===== src/rtl/cordic_pkg.sv =====
// Shared definitions for the iterative CORDIC rotation engine: 16-bit
// arctangent table, FSM state encoding, and helpers for angle scaling/clamping.
package cordic_pkg;

    localparam int ATAN_N = 15;

    // atan(2^-i) with a full turn mapped onto 2^16
    localparam logic [15:0] ATAN16 [0:ATAN_N-1] = '{
        16'd8192, 16'd4836, 16'd2555, 16'd1297, 16'd651,
        16'd326,  16'd163,  16'd81,   16'd41,   16'd20,
        16'd10,   16'd5,    16'd3,    16'd1,    16'd1
    };

    typedef enum logic [1:0] {
        ST_IDLE = 2'd0,
        ST_RUN  = 2'd1,
        ST_HOLD = 2'd2
    } state_t;

    // Rescale a table entry to a width-bit angle, rounding to nearest.
    function automatic logic [15:0] atan_scaled(input logic [3:0] idx, input int width);
        logic [16:0] sum;
        sum = {1'b0, ATAN16[idx]} + ((width < 16) ? (17'd1 << (15 - width)) : 17'd0);
        return 16'(sum >> (16 - width));
    endfunction

    // Clamp an 18-bit signed value into the signed range of a width-bit word.
    function automatic logic signed [15:0] sat_clamp(input logic signed [17:0] v,
                                                     input int width);
        logic signed [17:0] hi;
        logic signed [17:0] lo;
        logic signed [17:0] res;
        hi  = (18'sd1 <<< (width - 1)) - 18'sd1;
        lo  = -(18'sd1 <<< (width - 1));
        res = v;
        if (v > hi) begin
            res = hi;
        end else if (v < lo) begin
            res = lo;
        end
        return 16'(res);
    endfunction

endpackage


===== src/rtl/cordic_micro_rot.sv =====
// One combinational CORDIC rotation-mode micro-rotation: rotates (x, y) by
// +/-atan(2^-i) depending on the sign of the residual angle z.
module cordic_micro_rot
    import cordic_pkg::*;
#(
    parameter int WIDTH = 8,
    parameter int IW    = 3
) (
    input  logic signed [WIDTH+1:0] x_cur,
    input  logic signed [WIDTH+1:0] y_cur,
    input  logic signed [WIDTH-1:0] z_cur,
    input  logic        [IW-1:0]    i_cur,
    output logic signed [WIDTH+1:0] x_nxt,
    output logic signed [WIDTH+1:0] y_nxt,
    output logic signed [WIDTH-1:0] z_nxt
);

    logic signed [WIDTH+1:0] x_sh;
    logic signed [WIDTH+1:0] y_sh;
    logic signed [WIDTH-1:0] atan_w;

    always_comb begin
        x_sh   = x_cur >>> i_cur;
        y_sh   = y_cur >>> i_cur;
        atan_w = WIDTH'(atan_scaled(4'(i_cur), WIDTH));
        // z >= 0 drives the vector counter-clockwise; z wraps modulo 2^WIDTH
        if (!z_cur[WIDTH-1]) begin
            x_nxt = x_cur - y_sh;
            y_nxt = y_cur + x_sh;
            z_nxt = z_cur - atan_w;
        end else begin
            x_nxt = x_cur + y_sh;
            y_nxt = y_cur - x_sh;
            z_nxt = z_cur + atan_w;
        end
    end

endmodule


===== src/rtl/cordic_rotate_seq.sv =====
// Sequential CORDIC rotation engine, one micro-rotation per clock, with
// valid/ready on both sides. Optional CORDIC_QUAD_CORR_EN extends range to +/-180 deg.
module cordic_rotate_seq
    import cordic_pkg::*;
#(
    parameter int WIDTH = 8,
    parameter int ITER  = 7
) (
    input  logic                    clk_in,
    input  logic                    rst_in,
    input  logic                    in_valid_in,
    output logic                    in_ready_output,
    input  logic signed [WIDTH-1:0] x_in,
    input  logic signed [WIDTH-1:0] y_in,
    input  logic signed [WIDTH-1:0] z_in,
    output logic                    out_valid_output,
    input  logic                    out_ready_in,
    output logic signed [WIDTH-1:0] x_output,
    output logic signed [WIDTH-1:0] y_output
);

    localparam int IW = $clog2(WIDTH);
    localparam logic [IW-1:0] LAST_I = IW'(ITER - 1);

    state_t state_q;
    state_t state_d;
    logic   load_en;
    logic   step_en;
    logic   done;

    logic signed [WIDTH+1:0] x_p0;
    logic signed [WIDTH+1:0] y_p0;
    logic signed [WIDTH-1:0] z_p0;
    logic        [IW-1:0]    i_p0;

    logic signed [WIDTH+1:0] x_ld;
    logic signed [WIDTH+1:0] y_ld;
    logic signed [WIDTH-1:0] z_ld;

    logic signed [WIDTH+1:0] x_nxt;
    logic signed [WIDTH+1:0] y_nxt;
    logic signed [WIDTH-1:0] z_nxt;

`ifdef CORDIC_QUAD_CORR_EN
    localparam logic signed [WIDTH-1:0] Q_LIM = WIDTH'(1 << (WIDTH - 2));
    localparam logic signed [WIDTH-1:0] HALF  = WIDTH'(1 << (WIDTH - 1));
`endif

    // Operand conditioning at load time
    always_comb begin
        x_ld = (WIDTH + 2)'(x_in);
        y_ld = (WIDTH + 2)'(y_in);
        z_ld = z_in;
`ifdef CORDIC_QUAD_CORR_EN
        // Beyond +/-90 deg: pre-rotate by 180 deg so the iterations converge
        if (z_in > Q_LIM || z_in < -Q_LIM) begin
            x_ld = -x_ld;
            y_ld = -y_ld;
            z_ld = z_in + HALF;
        end
`endif
    end

    cordic_micro_rot #(
        .WIDTH (WIDTH),
        .IW    (IW)
    ) u_micro_rot (
        .x_cur (x_p0),
        .y_cur (y_p0),
        .z_cur (z_p0),
        .i_cur (i_p0),
        .x_nxt (x_nxt),
        .y_nxt (y_nxt),
        .z_nxt (z_nxt)
    );

    always_ff @(posedge clk_in) begin
        if (rst_in) begin
            state_q <= ST_IDLE;
        end else begin
            state_q <= state_d;
        end
    end

    always_comb begin
        state_d          = state_q;
        in_ready_output  = 1'b0;
        out_valid_output = 1'b0;
        load_en          = 1'b0;
        step_en          = 1'b0;
        done             = 1'b0;
        case (state_q)
            ST_IDLE: begin
                in_ready_output = 1'b1;
                if (in_valid_in) begin
                    load_en = 1'b1;
                    state_d = ST_RUN;
                end
            end
            ST_RUN: begin
                step_en = 1'b1;
                if (i_p0 == LAST_I) begin
                    done    = 1'b1;
                    state_d = ST_HOLD;
                end
            end
            ST_HOLD: begin
                // Returning to IDLE first leaves a one-cycle bubble before the next accept
                out_valid_output = 1'b1;
                if (out_ready_in) begin
                    state_d = ST_IDLE;
                end
            end
            default: begin
                state_d = ST_IDLE;
            end
        endcase
    end

    // Iteration registers: load/feedback select, plus result capture on the last step
    always_ff @(posedge clk_in) begin
        if (rst_in) begin
            x_p0     <= '0;
            y_p0     <= '0;
            z_p0     <= '0;
            i_p0     <= '0;
            x_output <= '0;
            y_output <= '0;
        end else begin
            if (load_en) begin
                x_p0 <= x_ld;
                y_p0 <= y_ld;
                z_p0 <= z_ld;
                i_p0 <= '0;
            end else if (step_en) begin
                x_p0 <= x_nxt;
                y_p0 <= y_nxt;
                z_p0 <= z_nxt;
                i_p0 <= i_p0 + IW'(1);
            end
            if (done) begin
                x_output <= WIDTH'(sat_clamp(18'(x_nxt), WIDTH));
                y_output <= WIDTH'(sat_clamp(18'(y_nxt), WIDTH));
            end
        end
    end

endmodule


===== config.mk =====
export PLATFORM = ihp-sg13g2
export DESIGN_NAME = cordic_rotate_seq
export DESIGN_NICKNAME = d
export VERILOG_FILES = /design/src/rtl/cordic_pkg.sv /design/src/rtl/cordic_micro_rot.sv /design/src/rtl/cordic_rotate_seq.sv
export SDC_FILE = /design/constraint.sdc
export NUM_CORES = 1
export LEC_CHECK = 0
export BUFFER_PORTS_ARGS = -buffer_cell sg13g2_buf_2
export CAP_MARGIN = 25
export CORE_MARGIN = 18
export CORE_UTILIZATION = 25
export CTS_BUF_LIST = sg13g2_buf_8 sg13g2_buf_16
export DETAILED_ROUTE_END_ITERATION = 10
export GPL_TIMING_DRIVEN = 0
export HOLD_SLACK_MARGIN = 0.08
export SLEW_MARGIN = 25
export SYNTH_ARGS = -nofsm -noshare
export SYNTH_HDL_FRONTEND = slang
export SYNTH_SLANG_ARGS = --single-unit
export TNS_END_PERCENT = 50

===== constraint.sdc =====
create_clock -name clk_in -period 5.03 [get_ports clk_in]
set_clock_uncertainty 0.05 [all_clocks]
set_input_delay 1.509 -clock clk_in [delete_from_list [all_inputs] [get_ports clk_in]]
set_output_delay 1.509 -clock clk_in [all_outputs]
set_load 0.02 [all_outputs]

; Word-level counts from Yosys, hierarchy flattened
; Memory sizes are Yosys's and may differ from the RTL's.
; Cells that the tools add are included.
; W data, S select, Z words.
[op_classes]
add_sub_neg = 8
order_cmp = 5
n_eq_ne = 6
n_shift = 2
muxes = 26
bitwise_logic = 1
n_reduce_logical = 4
[op_table]
columns = op, count
row1 = $mux W10, 6
row2 = $mux W8, 7
row3 = $mux W16, 2
row4 = $add A10 B10 Y10, 2
row5 = $gt A10 B8 Y1 const B, 2
row6 = $lt A10 B8 Y1 const B, 2
row7 = $sshr A10 B3 Y10, 2
row8 = $sub A10 B10 Y10, 2
row9 = $add A16 B8 Y16 const B, 1
row10 = $add A8 B8 Y8, 1
row11 = $sub A8 B8 Y8, 1
row12 = $mux W1, 7
row13 = $mux W2, 3
row14 = $ne A2 B2 Y1 const B, 3
row15 = $pmux W2 S3, 1
row16 = $ge A5 B5 Y1 const B, 1
row17 = $not A3 Y5, 1
row18 = $add A3 B1 Y3 const B, 1
row19 = $eq A3 B3 Y1 const B, 1
row20 = $reduce_and A3 Y1, 1
row21 = $eq A2 B1 Y1 const B, 1
row22 = $eq A2 B2 Y1 const B, 1
row23 = $logic_not A2 Y1, 1
row24 = $reduce_bool A2 Y1, 1
row25 = $reduce_or A2 Y1, 1
[word_totals]
ff_bits = 49
rom_bits = 256
inputBits = 28
output_inout_bits = 18
wordCells = 60
memories = 1
[memory_table]
columns = memory, words, word_bits, rd, rd_ports_with_merged_regs, write_ports, line
row1 = (name not given), 16, 16, 1, 0, 0, cordic_pkg.sv:23  ; sum = {1'b0, ATAN16[idx]} + ((width < 16) ? (17'd1 << (15 - width)) : 17'd0);

; Logic depth before layout (Yosys ltp)
; Gate-level depths: netlist (run 1).
[depth]
depth_word = 9
ltp_mapped = 19
depth_no_buf = 14

; Hierarchy
; Synthesis (run 1) repeated with hierarchy kept, for this count alone.
[hier_totals]
hier_cells = 599
area_unflattened_um2 = 8560.9
[by_module_without_submodules]
columns = mod, n_inst, cells_per_inst, area_per_inst_um2, seq_area_each_um2
row1 = cordic_micro_rot, 1, 364, 4348.8, 0.0
row2 = cordic_rotate_seq, 1, 235, 4212.1, 2400.5

; Worst setup path before layout (run 1)
; OpenSTA, ideal clock, no wires.
[synth_path]
path_kind = reg2reg
from = register i_p0[1]
to = register y_output[1]
setup_ns = 0.119
arrival_ns = 2.490
t_required_ns = 4.861
path_slack_ns = 2.371
stages_incl_launch_ff = 18
path_buffers = 3
period_less_slack_ns = 2.659
path_cell_list = dfrbpq_1 > buf_16 > mux4_1 > mux2_2 > nand2b_2 > o21ai_1 > mux2_2 > nand4_1 > buf_4 > a221oi_1 > or4_2 > a221oi_1 > o21ai_1 > nand3_1 > nand4_1 > buf_4 > a21oi_2 > nor2_2
[synth_via]
elab_chain_cells = 6
elab_cells_between_ends = 11
classes_between = add/sub (2) / order compare (2) / eq/ne (1) / shift (1) / mux (5)
[synth_rtl]
columns = item, line
row1 = "start, declared", cordic_rotate_seq.sv:34  ; logic [IW-1:0] i_p0;
row2 = "start signal, assigned", cordic_rotate_seq.sv:139  ; i_p0 <= i_p0 + IW'(1);
row3 = $sshr A10 B3 Y10, cordic_micro_rot.sv:23  ; x_sh = x_cur >>> i_cur;
row4 = $add A10 B10 Y10 or $sub A10 B10 Y10 (tied branches), "cordic_micro_rot.sv:29, cordic_micro_rot.sv:33"
row5 = $mux W10, cordic_micro_rot.sv:27  ; if (!z_cur[WIDTH-1]) begin
row6 = $lt A10 B8 Y1, cordic_pkg.sv:38  ; end else if (v < lo) begin
row7 = $mux W8, cordic_pkg.sv:38
row8 = $mux W8, cordic_pkg.sv:36  ; if (v > hi) begin
row9 = "end signal, assigned", cordic_rotate_seq.sv:143  ; y_output <= WIDTH'(sat_clamp(18'(y_nxt), WIDTH));
row10 = "end, declared", cordic_rotate_seq.sv:19  ; output logic signed [WIDTH-1:0] y_output
; Several ways; a longest one is shown, not always the timed one.
; A chain may end at the register's enable or synchronous reset.

; Final worst setup path (run 1)
[layout_path]
from = register i_p0[1]
to = register x_output[3]
[layout_via]
elab_chain_cells = 6
elab_cells_between_ends = 11
classes_between = add/sub (2) / order compare (2) / eq/ne (1) / shift (1) / mux (5)
[layout_rtl]
columns = item, line
row1 = $sshr A10 B3 Y10, cordic_micro_rot.sv:24  ; y_sh = y_cur >>> i_cur;
row2 = $sub A10 B10 Y10 or $add A10 B10 Y10 (tied branches), "cordic_micro_rot.sv:28, cordic_micro_rot.sv:32"
row3 = $mux W10, cordic_micro_rot.sv:27
row4 = $lt A10 B8 Y1, cordic_pkg.sv:38
row5 = $mux W8, cordic_pkg.sv:38
row6 = $mux W8, cordic_pkg.sv:36
row7 = "end signal, assigned", cordic_rotate_seq.sv:142  ; x_output <= WIDTH'(sat_clamp(18'(x_nxt), WIDTH));
row8 = "end, declared", cordic_rotate_seq.sv:18  ; output logic signed [WIDTH-1:0] x_output,
; Several ways; a longest one is shown, not always the timed one.

==> flow_summary_export.csv, run 1 <==
group,metric,value,unit
detailed_routing,vias,5698,
clocking,postCtsSetupRepairBufs,0,
power,pwr_density_cell,167,nW/µm²
power,peakVddDrop,0.00283,V
worst_setup_path,rr_worst_depth,21,
floorplanning,dieArea,55500,µm²
clocking,clk_latency,0.19,ns
floorplanning,rows,52,
synth,yosys.area_share.simple,23.7,%
synth,synthTopCellsByArea,"dfrbpq_1, o21ai_1, a21oi_1",
clocking,cts.clk_slew.worst_paths,0.03,ns
final_layout,fillers,2730,
job,cap_violations,0,
synth,ys.flop_type,"dfrbpq_1",
synth,synth_mux_area_share,10.0,%
global_routing,antenna_found_initial,0,
worst_setup_path,worstSetupPathType,"reg2reg",
placement,placed_area,11000,µm²
synth,yosys_warnings,1,
placement,place.gp.congestion,0.501,
min_path,hold_path_depth,2,
floorplanning,die_h,236,µm
timing,drv_fanout,0,
synth,synth_top_area_share,24.1,%
synth,synth_compound_area_share,23.0,%
synth,netlist_top_cells_count,"o21ai_1, nor2_1, a21oi_1, nand2_1, dfrbpq_1",
global_routing,overflow,0,
clocking,htree_num_levels,3,
synth,yosysUniqueCellTypes,45,
power,p_leak,1780,nW
floorplanning,die_x,236,µm
final_layout,nets,905,
synth,avgSynthCellArea,13.7,µm²
worst_setup_path,arrival,4.01,ns
timing,tightest_slew,0.326,ns
clocking,cts_tree,"done",
final_layout,syn_to_final_growth,13.4,%
clocking,cts.sinks,49,
synth,synth_area,9950,µm²
clocking,cts_buffers,9,
timing,fmax,0.250,GHz
synth,ys_ff_latch,49,
synth,netlist_instances,728,
placement,place_ws,1.15,ns
placement,port_buffers,44,
timing,finalCritPeriodShare,79.7,%
worst_setup_path,critPathRequiredTime,5.03,ns
worst_setup_path,startpoint,"i_p0[1]",
clocking,cts_root_buf,"buf_8",
final_layout,num_antenna_cells,0,
synth,yosysMostFrequentCell,"o21ai_1",
global_routing,grt_pass1_wl,39900,µm
timing,hold_viol_final,0,
detailed_routing,wirelength,26700,µm
final_layout,stdcell_area,11300,µm²
synth,synthXorXnorAreaFrac,7.58,%
clocking,cts_hold_buf,0,
floorplanning,io_pins,46,
worst_setup_path,start_kind,"register",
detailed_routing,drt_pass1_iterations,4,
synth,yosysSeqAreaShare,24.1,%
detailed_routing,final_antenna_net_count,0,
worst_setup_path,reg2reg_from,"i_p0[1]",
timing,slew_violations,0,
final_layout,drive_above_1_share,16.1,%
synth,yosysTopAreaCell,"dfrbpq_1",
synth,synth_comb_area_leader,"simple AND/OR/NAND/NOR gates",
floorplanning,fp.coreArea,39200,µm²
floorplanning,initial_core_util,25.4,%
clocking,ctsResizeCount,0,
worst_setup_path,endpoint_kind,"register",
global_routing,grt_max_degree,9,
placement,dp_hpwl,21700,µm
detailed_routing,drt_iter0_markers,424,
floorplanning,tap_cells,0,
global_routing,grt_usage,6.43,%
clocking,clockBufferDepth,2,
timing,layout_min_cycle_time,4.01,ns
status,status,"completed",
min_path,min_path_type,"reg2reg",
timing,setup_viol,0,
worst_setup_path,crit_path_max_fanout,8,
detailed_routing,viasPerCell,6.46,
timing,rsz0062_at_grt,"no",
global_routing,grt_pass1_vias,5590,
timing,whs,0.252,ns
min_path,hp-start,"x_output[7]",
detailed_routing,post_drt_wl_per_cell,30.3,µm
timing,fin_ws,1.02,ns
timing,setup_tns,0,ns
timing,slew_headroom,87.0,%
detailed_routing,drc,0,
[report_power, final]
part	internal (mW)	switching (mW)	total (mW)
combinational	0.440	0.591	1.03
clock	0.136	0.121	0.259
sequential	0.575	0.0153	0.590
[worst max-delay path: stages, from the launching register on]
cell and delay [ns]:
dfrbpq_1 0.24, buf_16 0.10, buf_1 0.27, buf_16 0.16, buf_1 0.24, buf_8 0.15
buf_1 0.19, buf_8 0.13, buf_1 0.22, mux4_1 0.31, o21ai_1 0.19, nor4_1 0.11
a21oi_1 0.12, xor2_1 0.28, a22oi_1 0.17, and2_1 0.11, a21o_1 0.11, nor4_2 0.10
xnor2_1 0.23, a21oi_2 0.07, a21oi_2 0.18, a21oi_1 0.12
[routing by layer]
layer / wire length [µm] / share of wire (%) / global-route usage (%) / up-vias
Metal1: - / - / - / 2868
Metal3: 12600 / 47 / 11.1 / 195
Metal2: 12600 / 47 / 14.5 / 2632
Metal5: 37 / 0.14 / 0 / -
Metal4: 1520 / 5.7 / 0.440 / 3
[registers in the layout (all words and copies together), names as in the netlist]
name	count
state_q	2
i_p0	3
y_output	8
y_p0	10
z_p0	8
x_p0	10
x_output	8
[area by class of cell]
class,instances,area [µm²],area share [%]
timing repair buffer,90,733,6.50
clock buffer,9,212,1.88
sequential,49,2400,21.3
tie,49,356,3.15
clock inverter,7,38.1,0.338
multi-input combinational,583,6400,56.7
buffer,73,1010,8.92
inverter,22,136,1.21
[placed cells by master (no fill, tap or decap), types with 6 or more instances in the layout]
| cell | netlist | layout |
|---|---|---|
| nor4_1 | 7 | 7 |
| nor2b_1 | 9 | 9 |
| and2_1 | 21 | 21 |
| xor2_1 | 16 | 16 |
| a21oi_1 | 68 | 68 |
| nand3_1 | 18 | 18 |
| inv_2 | 6 | 6 |
| a21oi_2 | 13 | 13 |
| buf_1 | 30 | 76 |
| nor3_1 | 15 | 15 |
| buf_2 | 11 | 55 |
| nand3b_1 | 6 | 6 |
| tiehi | 1 | 49 |
| buf_8 | 18 | 27 |
| buf_4 | 11 | 11 |
| mux2_1 | 23 | 23 |
| nor2_1 | 69 | 69 |
| a22oi_1 | 32 | 32 |
| a221oi_1 | 15 | 15 |
| nand4_1 | 6 | 6 |
| nor2_2 | 10 | 10 |
| a21o_1 | 19 | 19 |
| mux2_2 | 8 | 8 |
| mux4_1 | 11 | 11 |
| dfrbpq_1 | 49 | 49 |
| nand2b_1 | 13 | 13 |
| inv_1 | 15 | 22 |
| xnor2_1 | 36 | 36 |
| o21ai_1 | 73 | 73 |
| nand2_1 | 68 | 68 |
[logic make-up after synthesis]
family | count (synthesis)
mux | 42
compound gates | 221
flops | 49
other cells | 1
simple gates | 268
xor+xnor | 52
buf+inv | 95
[worst paths after layout]
path              slack (ns)           to
hold / removal          0.25  x_output[7]
hold reg to reg         0.25  x_output[7]
setup reg to reg        1.02  x_output[3]
setup / recovery        1.02  x_output[3]
[per-stage QoR]
stage          total power [mW]  util (%)  instances
4_1_cts                    1.87      28.8        882
3_3_place_gp               1.57      27.3        820
2_1_floorplan              1.40         -        776
5_1_grt                    1.99      28.8        882
6_report                   1.88      28.8        882
3_5_place_dp               1.60      28.2        866
(Power assumes the default switching activity.)
==> run 2: changes to the inputs <==
clock period = 3.45 ns   (was 5.03 ns; I/O delays follow)
==> run 2 against run 1 <==
Via count rose by 1.6%. Sequential cell count did not move. Register-to-register slack got worse by 0.89 ns. Power rose by 49%. Highest routed layer unchanged.
==> flow_summary_export.csv, run 2 (synthesized netlist as in run 1, its figures left out) <==
group,metric,value,unit
final_layout,fin_util,29.2,%
detailed_routing,wirelength,27000,µm
floorplanning,fp.coreArea,39200,µm²
floorplanning,die_x,236,µm
timing,slew_violations,0,
global_routing,overflow,0,
detailed_routing,final_antenna_net_count,0,
clocking,cts_buffers,9,
final_layout,nets,919,
clocking,clk_latency,0.19,ns
power,peakVddDrop,0.00368,V
final_layout,num_antenna_cells,0,
worst_setup_path,arrival,3.34,ns
timing,hold_viol_final,0,
timing,slew_headroom,86.8,%
detailed_routing,vias,5787,
timing,finalCritPeriodShare,96.3,%
detailed_routing,drt_pass1_iterations,5,
floorplanning,tap_cells,0,
placement,dp_hpwl,21700,µm
timing,layout_min_cycle_time,3.32,ns
status,status,"completed",
placement,place.gp.congestion,0.501,
global_routing,grt_max_degree,9,
timing,drv_fanout,0,
final_layout,final-seq-area,2400,µm²
clocking,cts_tree,"done",
final_layout,syn_to_final_growth,15.0,%
final_layout,final_cell_mix,"buf_1, o21ai_1, nor2_1",
floorplanning,io_pins,46,
final_layout,fillers,2710,
worst_setup_path,worstSetupPathType,"reg2reg",
worst_setup_path,reg2reg_from,"i_p0[1]",
final_layout,reg.largest.list,"x_p0 x10, y_p0 x10",
global_routing,grt_pass1_wl,39900,µm
floorplanning,die_h,236,µm
power,fin_total_pwr,2.80,mW
floorplanning,dieArea,55500,µm²
clocking,cts_hold_buf,0,
global_routing,antenna_found_initial,0,
global_routing,grt_usage,6.44,%
placement,place_inst,866,
timing,whs,0.253,ns
final_layout,drive_above_1_share,17.1,%
detailed_routing,post_drt_wl_per_cell,30.1,µm
detailed_routing,viasPerCell,6.46,
min_path,hp-start,"x_output[7]",
worst_setup_path,endpoint_kind,"register",
detailed_routing,drc,0,
min_path,hold_path_depth,2,
final_layout,layout_commonest_cell,"buf_1",
clocking,cts_root_buf,"buf_8",
final_layout,final_cells,896,
job,cap_violations,0,
timing,fmax,0.301,GHz
clocking,htree_num_levels,3,
worst_setup_path,critPathRequiredTime,3.46,ns
power,p_leak,1780,nW
clocking,cts.sinks,49,
final_layout,multiInputGateArea,6420,µm²
clocking,clockBufferDepth,2,
global_routing,grt_pass1_vias,5598,
floorplanning,initial_core_util,25.4,%
min_path,min_path_type,"reg2reg",
worst_setup_path,start_kind,"register",
timing,setup_viol,0,
floorplanning,rows,52,
power,pwr_density_cell,245,nW/µm²
worst_setup_path,rr_worst_depth,22,
timing,tightest_slew,0.332,ns
placement,port_buffers,44,
worst_setup_path,crit_path_max_fanout,8,
clocking,cts.clk_slew.worst_paths,0.03,ns
detailed_routing,drt_iter0_markers,402,
worst_setup_path,startpoint,"i_p0[1]",
[run 2: critical path, stage by stage (launching register included)]
cell and delay, ns:
dfrbpq_1 0.24, buf_16 0.10, buf_4 0.14, buf_16 0.10, buf_4 0.13, buf_8 0.09
buf_2 0.13, buf_8 0.10, buf_2 0.15, o21ai_1 0.12, mux2_1 0.18, and4_1 0.11
or4_1 0.25, a221oi_1 0.26, o21ai_1 0.20, nor3_1 0.18, nor4_2 0.08, xnor2_1 0.17
buf_1 0.13, nand3_1 0.08, buf_4 0.10, nand2_1 0.05, a21oi_2 0.06
[run 2: worst paths after layout]
| check | to | slack [ns] |
|---|---|---|
| max | x_output[0] | 0.13 |
| min | x_output[7] | 0.25 |
| max reg2reg | x_output[0] | 0.13 |
| min reg2reg | x_output[7] | 0.25 |
[run 2: routing by layer]
layer	wire [µm]	track usage, %	share of wire [%]	vias up
Metal1	-	-	-	2899
Metal2	12400	14.5	46	2649
Metal3	12600	11.1	47	233
Metal4	1920	0.440	7.1	6
Metal5	18	0	0.067	-
[run 2: report_power, final]
part | internal, mW | switching (mW)
sequential | 0.838 | 0.0220
combinational | 0.678 | 0.886
clock | 0.199 | 0.176
[run 2: per-stage QoR]
stage | cell area (µm²) | setup WS (ns) | TNS (ns)
3_3_place_gp | 10700 | 0.543 | 0
2_1_floorplan | 10300 | 0.791 | 0
6_report | 11400 | 0.129 | 0
4_1_cts | 11300 | 0.00492 | 0
3_5_place_dp | 11000 | -0.427 | -7.81
5_1_grt | 11400 | -0.0168 | -0.0601
[run 2: repair_timing]
item | CTS | global route
setup buffers | 2 | 12
gates resized for setup | 4 | 7
setup endpoints to repair | 22 | 21
pin swaps | 1 | 11
[run 2: cell type report]
class	instances	share of cell area (%)
repair buffers	104	7.63
multi-input cells	583	56.1
inverters	22	1.20
flip-flops and latches	49	21.0
clock buffers	9	1.85
plain buffers	73	8.81
tie cells	49	3.11
clock inverters	7	0.333
==> run 3: changes to the inputs <==
CORE_UTILIZATION = 30   (was 25)
==> run 3 against run 2 <==
Fmax is 1.6% higher. Die area is 14% lower. Utilization is 6.2 points higher. Sequential cell count stayed put. Largest power group unchanged.
==> flow_summary_export.csv, run 3 (synthesized netlist as in run 1, its figures left out) <==
group,metric,value,unit
clocking,clk_latency,0.19,ns
worst_setup_path,critPathSlowestCell,"a221oi_1",
floorplanning,initial_core_util,30.9,%
final_layout,nets,920,
clocking,cts.clk_slew.worst_paths,0.03,ns
timing,rsz0062_at_grt,"no",
floorplanning,dieArea,47600,µm²
timing,hold_viol_final,0,
final_layout,final_cell_mix,"buf_1, o21ai_1, nor2_1",
worst_setup_path,rr_endpoint,"x_output[6]",
detailed_routing,post_drt_wl_per_cell,29.2,µm
global_routing,global_route.usage.metal3,12.7,%
min_path,min_to,"x_output[7]",
global_routing,use_metal2,17.1,%
worst_setup_path,critical_path.top_delay_family,"compound AO/OA/AOI/OAI gates",
final_layout,num_antenna_cells,0,
clocking,cts_tree,"done",
power,fin_total_pwr,2.77,mW
worst_setup_path,slowest_delay,0.28,ns
worst_setup_path,worstSetupPathType,"reg2reg",
timing,tightest_slew,0.349,ns
floorplanning,fp.coreArea,32200,µm²
timing,whs,0.254,ns
floorplanning,die_h,218,µm
worst_setup_path,arrival,3.27,ns
global_routing,antenna_found_initial,0,
worst_setup_path,reg2reg_slack,0.18,ns
timing,layout_min_cycle_time,3.27,ns
clocking,cts_buffers,9,
floorplanning,tap_cells,0,
worst_setup_path,crit_path_cell_trace,"buf_16, buf_4, buf_16, buf_4, buf_8, buf_4, buf_8, buf_2, o21ai_1, mux2_2, and4_1, or4_1, a221oi_1, o21ai_1, o21ai_1, a21o_1, buf_4, a21o_1, a21oi_2, a21oi_2, a21oi_1",
placement,placed_area,11000,µm²
min_path,hp-start,"x_output[7]",
timing,fin_ws,0.180,ns
clocking,htree_num_levels,3,
status,status,"completed",
floorplanning,die_x,218,µm
final_layout,reg.largest.list,"x_p0 x10, y_p0 x10",
detailed_routing,wirelength,26200,µm
final_layout,fin_util,35.4,%
timing,slew_violations,0,
floorplanning,io_pins,46,
placement,port_buffers,44,
global_routing,grt_use_metal4,0,%
final_layout,syn_to_final_growth,14.8,%
detailed_routing,drc,0,
min_path,hold_path_depth,2,
timing,drv_fanout,0,
global_routing,top_usage_layer,"Metal2",
clocking,cts.sinks,49,
worst_setup_path,crit_path_max_fanout,8,
job,cap_violations,0,
worst_setup_path,rr_worst_depth,21,
detailed_routing,drt_pass1_iterations,4,
detailed_routing,viasPerCell,6.45,
floorplanning,rows,47,
final_layout,layout_commonest_cell,"buf_1",
power,pwr_density_cell,242,nW/µm²
worst_setup_path,endpoint_kind,"register",
final_layout,stdcell_area,11400,µm²
worst_setup_path,path_common_cell,"buf_4",
clocking,cts_hold_buf,0,
detailed_routing,drt_iter0_markers,433,
detailed_routing,vias,5785,
placement,place_ws,-0.470,ns
global_routing,grt_pass1_vias,5625,
worst_setup_path,critPathRequiredTime,3.45,ns
placement,place.gp.congestion,0.492,
worst_setup_path,reg2reg_from,"i_p0[1]",
global_routing,overflow,0,
worst_setup_path,start_kind,"register",
worst_setup_path,critPathBufInv,9,
timing,setup_tns,0,ns
placement,place_inst,866,
global_routing,grt_usage,7.34,%
timing,setup_viol,0,
timing,slew_headroom,86.1,%
min_path,min_path_type,"reg2reg",
clocking,clockBufferDepth,2,
timing,fmax,0.306,GHz
placement,dp_hpwl,21100,µm
clocking,cts_root_buf,"buf_8",
power,p_leak,1350,nW
timing,finalCritPeriodShare,94.8,%
global_routing,grt_max_degree,9,
detailed_routing,final_antenna_net_count,0,
final_layout,drive_above_1_share,16.8,%
power,peakVddDrop,0.00373,V
global_routing,grt_pass1_wl,39500,µm
final_layout,final_cells,897,
run 3: how the worst max path moves through the flow:
stage / cells past startpoint / slack, ns / startpoint / end
detailed placement: 21 / -0.47 / i_p0[1] / x_output[6]
global route: 24 / 0.002 / i_p0[1] / y_output[6]
CTS: 24 / 0.04 / i_p0[1] / y_output[2]
floorplan: 17 / 0.79 / i_p0[1] / y_output[1]
finish: 21 / 0.18 / i_p0[1] / x_output[6]
global placement: 17 / 0.54 / i_p0[1] / y_output[1]
run 3: area by class of cell:
cell class	instances	area [µm²]
Fill cell	2172	20800
Multi-Input combinational cell	583	6400
Sequential cell	49	2400
Buffer	73	1010
Timing Repair Buffer	105	871
Tie cell	49	356
Clock buffer	9	212
Inverter	22	136
Clock inverter	7	38.1
run 3: what timing repair did:
| item | in CTS | in global routing |
|---|---|---|
| setup endpoints to repair | 23 | 18 |
| setup buffers | 3 | 12 |
| cloned | 0 | 0 |
| pin swaps | 2 | 13 |
| endpoints found under the hold margin | 0 | 0 |
| gates resized for setup | 5 | 6 |
run 3: metal layers:
metal	routed length, µm	vias up
Metal1	-	2895
Metal2	12300	2698
Metal3	12600	190
Metal4	1280	2
Metal5	44	-
run 3: worst reg2reg max path: stages, from the launching register on:
cell and delay (ns):
dfrbpq_2 0.22, buf_16 0.08, buf_4 0.14, buf_16 0.10
buf_4 0.12, buf_8 0.09, buf_4 0.11, buf_8 0.09
buf_2 0.14, o21ai_1 0.13, mux2_2 0.18, and4_1 0.09
or4_1 0.25, a221oi_1 0.28, o21ai_1 0.19, o21ai_1 0.16
a21o_1 0.14, buf_4 0.10, a21o_1 0.12, a21oi_2 0.06
a21oi_2 0.17, a21oi_1 0.12
run 3: where the power goes:
| group | internal [mW] | switching (mW) | total [mW] |
|---|---|---|---|
| clock | 0.198 | 0.161 | 0.361 |
| sequential | 0.838 | 0.0214 | 0.860 |
| combinational | 0.669 | 0.877 | 1.55 |
| total | 1.71 | 1.06 | 2.77 |
